===== config.mk =====
export PLATFORM = ihp-sg13g2
export DESIGN_NAME = wm_multikey_scan
export DESIGN_NICKNAME = d
export VERILOG_FILES = /design/src/rtl/wm_multikey_scan.sv
export SDC_FILE = /design/constraint.sdc
export NUM_CORES = 1
export LEC_CHECK = 0
export BUFFER_PORTS_ARGS = -buffer_cell sg13g2_buf_4
export CAP_MARGIN = 20
export CORE_MARGIN = 22
export CORE_UTILIZATION = 45
export DETAILED_ROUTE_END_ITERATION = 8
export PLACE_DENSITY = 0.78
export SLEW_MARGIN = 20
export SYNTH_ARGS = -nofsm -noshare
export SYNTH_HDL_FRONTEND = slang
export SYNTH_SLANG_ARGS = --single-unit

===== constraint.sdc =====
create_clock -name clk -period 2.1 [get_ports clk]
set_clock_uncertainty 0.1 [all_clocks]
set_input_delay 0.63 -clock clk [delete_from_list [all_inputs] [get_ports clk]]
set_output_delay 0.63 -clock clk [all_outputs]
set_load 0.01 [all_outputs]

===== src/rtl/wm_multikey_scan.sv =====
// Wu-Manber compare stage: scans one window against NOS_KEY patterns, one key per cycle.
// Optional saturating complete-match counter enabled by defining WM_MATCH_COUNT_EN.
module wm_multikey_scan #(
   parameter int MSG_WIDTH     = 8,
   parameter int B             = 3,
   parameter int PATTERN_WIDTH = 6,
   parameter int NOS_KEY       = 4,
   parameter int SHIFT_WIDTH   = $clog2(PATTERN_WIDTH-B+2),
   parameter int KEY_IDX_WIDTH = $clog2(NOS_KEY)
) (
   input  logic                                       clk,
   input  logic                                       reset,
   input  logic                                       in_valid,
   output logic                                       in_ready,
   input  logic [MSG_WIDTH*PATTERN_WIDTH-1:0]         data_in,
   input  logic [NOS_KEY-1:0]                         key_mask,
   input  logic [MSG_WIDTH*PATTERN_WIDTH*NOS_KEY-1:0] patterns,
   output logic                                       out_valid,
   input  logic                                       out_ready,
   output logic [SHIFT_WIDTH-1:0]                     shift_amount,
   output logic                                       complete_match,
   output logic [KEY_IDX_WIDTH-1:0]                   match_key
`ifdef WM_MATCH_COUNT_EN
   ,
   input  logic                                       clear_count,
   output logic [15:0]                                match_count
`endif
);

   localparam int WIN_W = MSG_WIDTH*PATTERN_WIDTH;
   localparam int BLK_W = MSG_WIDTH*B;
   localparam logic [SHIFT_WIDTH-1:0]   NO_SHIFT = SHIFT_WIDTH'(PATTERN_WIDTH-B+1);
   localparam logic [KEY_IDX_WIDTH-1:0] LAST_KEY = KEY_IDX_WIDTH'(NOS_KEY-1);

   typedef enum logic [1:0] {IDLE, SCAN, DONE} state_t;

   state_t                   state_q, state_d;
   logic [KEY_IDX_WIDTH-1:0] key_q, key_d;
   logic [WIN_W-1:0]         win_q, win_d;
   logic [NOS_KEY-1:0]       mask_q, mask_d;
   logic [SHIFT_WIDTH-1:0]   min_q, min_d;
   logic                     hit_q, hit_d;
   logic [KEY_IDX_WIDTH-1:0] hit_key_q, hit_key_d;
   logic [SHIFT_WIDTH-1:0]   shift_q, shift_d;
   logic                     cm_q, cm_d;
   logic [KEY_IDX_WIDTH-1:0] mk_q, mk_d;

   logic [WIN_W-1:0]         cur_pat;
   logic [SHIFT_WIDTH-1:0]   part_shift;
   logic                     full_hit;
   logic                     key_en;

   // Smallest offset j at which the window's leading block appears inside the pattern.
   function automatic logic [SHIFT_WIDTH-1:0] partial_shift(input logic [WIN_W-1:0] win,
                                                            input logic [WIN_W-1:0] pat);
      logic [SHIFT_WIDTH-1:0] s;
      s = NO_SHIFT;
      for (int j = PATTERN_WIDTH-B; j >= 1; j--) begin
         if (pat[j*MSG_WIDTH +: BLK_W] == win[BLK_W-1:0]) s = SHIFT_WIDTH'(j);
      end
      return s;
   endfunction

   always_comb begin
      cur_pat = '0;
      for (int k = 0; k < NOS_KEY; k++) begin
         if (key_q == KEY_IDX_WIDTH'(k)) cur_pat = patterns[k*WIN_W +: WIN_W];
      end
   end

   assign part_shift = partial_shift(win_q, cur_pat);
   assign full_hit   = (cur_pat == win_q);
   assign key_en     = mask_q[key_q];

   always_comb begin
      state_d   = state_q;
      key_d     = key_q;
      win_d     = win_q;
      mask_d    = mask_q;
      min_d     = min_q;
      hit_d     = hit_q;
      hit_key_d = hit_key_q;
      shift_d   = shift_q;
      cm_d      = cm_q;
      mk_d      = mk_q;
      in_ready  = 1'b0;
      out_valid = 1'b0;
      case (state_q)
         IDLE: begin
            in_ready = reset;
            if (in_valid && in_ready) begin
               win_d     = data_in;
               mask_d    = key_mask;
               min_d     = NO_SHIFT;
               hit_d     = 1'b0;
               hit_key_d = '0;
               key_d     = '0;
               state_d   = SCAN;
            end
         end
         SCAN: begin
            if (key_en && (part_shift < min_q)) min_d = part_shift;
            if (key_en && full_hit && !hit_q) begin
               hit_d     = 1'b1;
               hit_key_d = key_q;
            end
            if (key_q == LAST_KEY) begin
               // Results are published only here so they stay frozen through IDLE/SCAN.
               key_d   = '0;
               shift_d = min_d;
               cm_d    = hit_d;
               mk_d    = hit_key_d;
               state_d = DONE;
            end else begin
               key_d = key_q + KEY_IDX_WIDTH'(1);
            end
         end
         DONE: begin
            out_valid = 1'b1;
            if (out_ready) state_d = IDLE;
         end
         default: state_d = IDLE;
      endcase
   end

   always_ff @(posedge clk or negedge reset) begin
      if (!reset) begin
         state_q   <= IDLE;
         key_q     <= '0;
         win_q     <= '0;
         mask_q    <= '0;
         min_q     <= NO_SHIFT;
         hit_q     <= 1'b0;
         hit_key_q <= '0;
         shift_q   <= NO_SHIFT;
         cm_q      <= 1'b0;
         mk_q      <= '0;
      end else begin
         state_q   <= state_d;
         key_q     <= key_d;
         win_q     <= win_d;
         mask_q    <= mask_d;
         min_q     <= min_d;
         hit_q     <= hit_d;
         hit_key_q <= hit_key_d;
         shift_q   <= shift_d;
         cm_q      <= cm_d;
         mk_q      <= mk_d;
      end
   end

   assign shift_amount   = shift_q;
   assign complete_match = cm_q;
   assign match_key      = mk_q;

`ifdef WM_MATCH_COUNT_EN
   logic [15:0] count_q, count_d;

   always_comb begin
      count_d = count_q;
      if (clear_count)
         count_d = '0;
      else if (out_valid && out_ready && cm_q && (count_q != 16'hFFFF))
         count_d = count_q + 16'd1;
   end

   always_ff @(posedge clk or negedge reset) begin
      if (!reset) count_q <= '0;
      else        count_q <= count_d;
   end

   assign match_count = count_q;
`endif

endmodule


==> flow_summary_export.csv <==
group,metric,value,unit
finish,final_common_cell,"buf_4",
synth,syn_inst,458,
place,gp_routability_congestion,0.6380,
grt,grt_util_all_layers,0.1088,
detailed_routing,wl_metal4,1140,um
clock_tree,h-tree-depth,4,
grt,first_global_vias,5288,
setup_path,critPathLaunch,"key_q[0]",
clock_tree,cts_hold_buffers,0,
setup_path,r2r_setup_slack,50,ps
setup_path,start_kind,"flip-flop",
sta,final-max-slew-violation-count,0,
pwr,p_leak,537.8,nW
sta,slew_headroom,0.8906,
detailed_routing,totalWireLength,29890,um
sta,drv_fanout,1,
floorplan,initial_utilization,0.4593,
grt,grt.overflow.total,0,
detailed_routing,ant_nets,0,
synth,synth_top_cell_by_area,"dfrbpq_1",
clock_tree,cts_made_buffers,17,
detailed_routing,routedWlPerCell,36.72,um
floorplan,rows,38,
outcome,status,"finished with violations",
finish,num-nets-final,1052,
detailed_routing,drt-initial-drc-count,220,
floorplan,core,20960,um^2
pwr,ir_drop,12290,uV
place,hpwlAfterDp,25940,um
finish,layout_common_cells,"buf_4, xnor2_1, buf_1, dfrbpq_1, mux2_1",
clock_tree,clock_latency,290,ps
floorplan,dieArea,36200,um^2
clock_tree,tritoncts,"built",
setup_path,setup.worst_path.end_class,"flip-flop",
run,cap_violations,0,
clock_tree,cts_buffer_depth,2,
detailed_routing,wl_metal3,12600,um
sta,tightest_slew,274.4,ps
finish,fin_area,14900,um^2
finish,n_antenna_cell,0,
synth,synth_top_area_frac,0.3460,
synth,ys_warn_count,1,
worst_hold_path,hold_depth,2,
place,place_area,13620,um^2
grt,grt_max_degree,17,
worst_hold_path,hold_path.class,"flip-flop to flip-flop",
setup_path,crit_fanout,8,
finish,final_layout_size_suffix_gt1_frac,0.3907,
place,port_buffers,255,
detailed_routing,via_per_inst,6.140,
floorplan,die_h,190.3,um
sta,layout_min_cycle_time,2048,ps
synth,syn_area,9627,um^2
grt,grt_pass1_wl,42600,um
synth,synth_seq_cells,68,
floorplan,taps,0,
floorplan,fp.dieW,190.3,um
floorplan,ios,256,
worst_hold_path,hp-start,"shift_amount[1]",
synth,ys_seq_area_frac,0.3460,
outcome,violations,"max-fanout violations",
grt,antenna_found_initial,0,
synth,synth_area_leaders,"dfrbpq_1, mux4_1, xnor2_1",
clock_tree,clock_sinks,68,
synth,synth_cell_types,27,
clock_tree,path_clk_slew,30,ps
sta,fmax,0.4883,GHz
setup_path,crit_type,"flip-flop to flip-flop",
finish,area_delta_synth_final,54.81,%
sta,rsz0062_at_grt,"true",
detailed_routing,vias,4998,
synth,syn-num-nets,706,
setup_path,required,2180,ps
sta,hold_violations,0,
pwr,p_per_area,621.1,nW/um^2
synth,syn_avg_cell_area,21.02,um^2
setup_path,r2r_cells,11,
sta,setup_viol,0,
detailed_routing,top_layer_used,"Metal5",
setup_path,critical_path_arrival,2120,ps
detailed_routing,firstDrtPassIters,5,
setup_path,timing.rr.start,"key_q[0]",
clock_tree,cts_root_buf,"buf_8",
detailed_routing,drcViolationCount,0,
detailed_routing,wl_metal2,16080,um
sta,final.period_utilization,0.9753,
pwr,power,9.257,mW
where the power goes:
| group | internal (mW) | total (mW) | switching, mW |
|---|---|---|---|
| Clock | 1.15 | 1.62 | 0.467 |
| Combinational | 2.75 | 4.62 | 1.87 |
| Sequential | 2.52 | 3.01 | 0.491 |
worst paths after layout:
path,endpoint
max,min_q[0]
min,shift_amount[1]
max reg2reg,min_q[0]
min reg2reg,shift_amount[1]
max in group asynchronous,win_q[31]
min in group asynchronous,state_q[1]
worst max-delay path, stage by stage (launching register included):
cell and delay, ps:
dfrbpq_2 210, buf_16 100, buf_16 80, mux4_1 310, buf_1 110, xnor2_1 120
nand4_1 170, nor4_2 180, a22oi_1 110, a22oi_1 110, mux2_2 200, a21o_1 130
per-stage QoR:
step / hold slack [ps] / TNS, ps / util / setup slack [ps] / cells
4_1_cts: 194.5 / -27.63 / 0.6909 / -27.63 / 788
2_1_floorplan: 181.8 / 0 / - / 18.72 / 458
6_report: 186.8 / 0 / 0.7110 / 51.96 / 814
5_1_grt: 227.5 / -246.8 / 0.7110 / -67.04 / 814
3_5_place_dp: 185.7 / -3033 / 0.6499 / -342.3 / 757
3_3_place_gp: 182.5 / -2666 / 0.6499 / -265.2 / 757
cells in the mapped netlist:
master,instances
and2_1,5
nand2_1,14
o21ai_1,10
a22oi_1,6
nand2b_1,2
mux4_1,49
a21o_1,4
nor4_1,6
buf_16,3
buf_8,6
buf_2,4
xor2_1,2
or2_1,3
nand3_1,4
inv_1,7
nand4_1,37
xnor2_1,116
mux2_2,1
a21oi_1,5
buf_4,1
dfrbpq_1,68
mux2_1,54
nor4_2,1
nor3_1,4
nor2_1,8
nor2b_1,5
buf_1,33
per-layer routing:
layer   track usage  up-vias
Metal3       0.1677      158
Metal4     0.001862        9
Metal2       0.2784     2336
Metal5            0        -
Metal1            -     2495
kinds of logic after synthesis:
| family | after synthesis | synth area share |
|---|---|---|
| XOR/XNOR | 118 | 0.1779 |
| AND/OR/NAND/NOR | 89 | 0.08915 |
| buffers and inverters | 54 | 0.06295 |
| AO/OA/AOI/OAI | 25 | 0.02617 |
| flip-flops | 68 | 0.3460 |
| multiplexers | 104 | 0.2978 |
cell type report:
class / instances / area [um^2]
Clock buffer: 17 / 749.3
Clock inverter: 12 / 65.32
Sequential cell: 68 / 3335
Timing Repair Buffer: 374 / 4944
Multi-Input combinational cell: 336 / 5772
Inverter: 7 / 38.10
Fill cell: 881 / 6056
flip-flops by register name (all words and copies together), names as in the netlist:
name and cells:
hit_key_q 2, key_q 2, complete_match 1, mask_q 4, hit_q 1, min_q 3, state_q 2, match_key 2
win_q 48, shift_amount 3
what timing repair did:
action                     in CTS  in global routing
pin swaps                       0                 21
setup buffers                   2                 26
resized for setup               3                 26
setup endpoints to repair       9                 12
gates cloned                    0                  0
No activity file was read; power rests on OpenSTA's default activity.
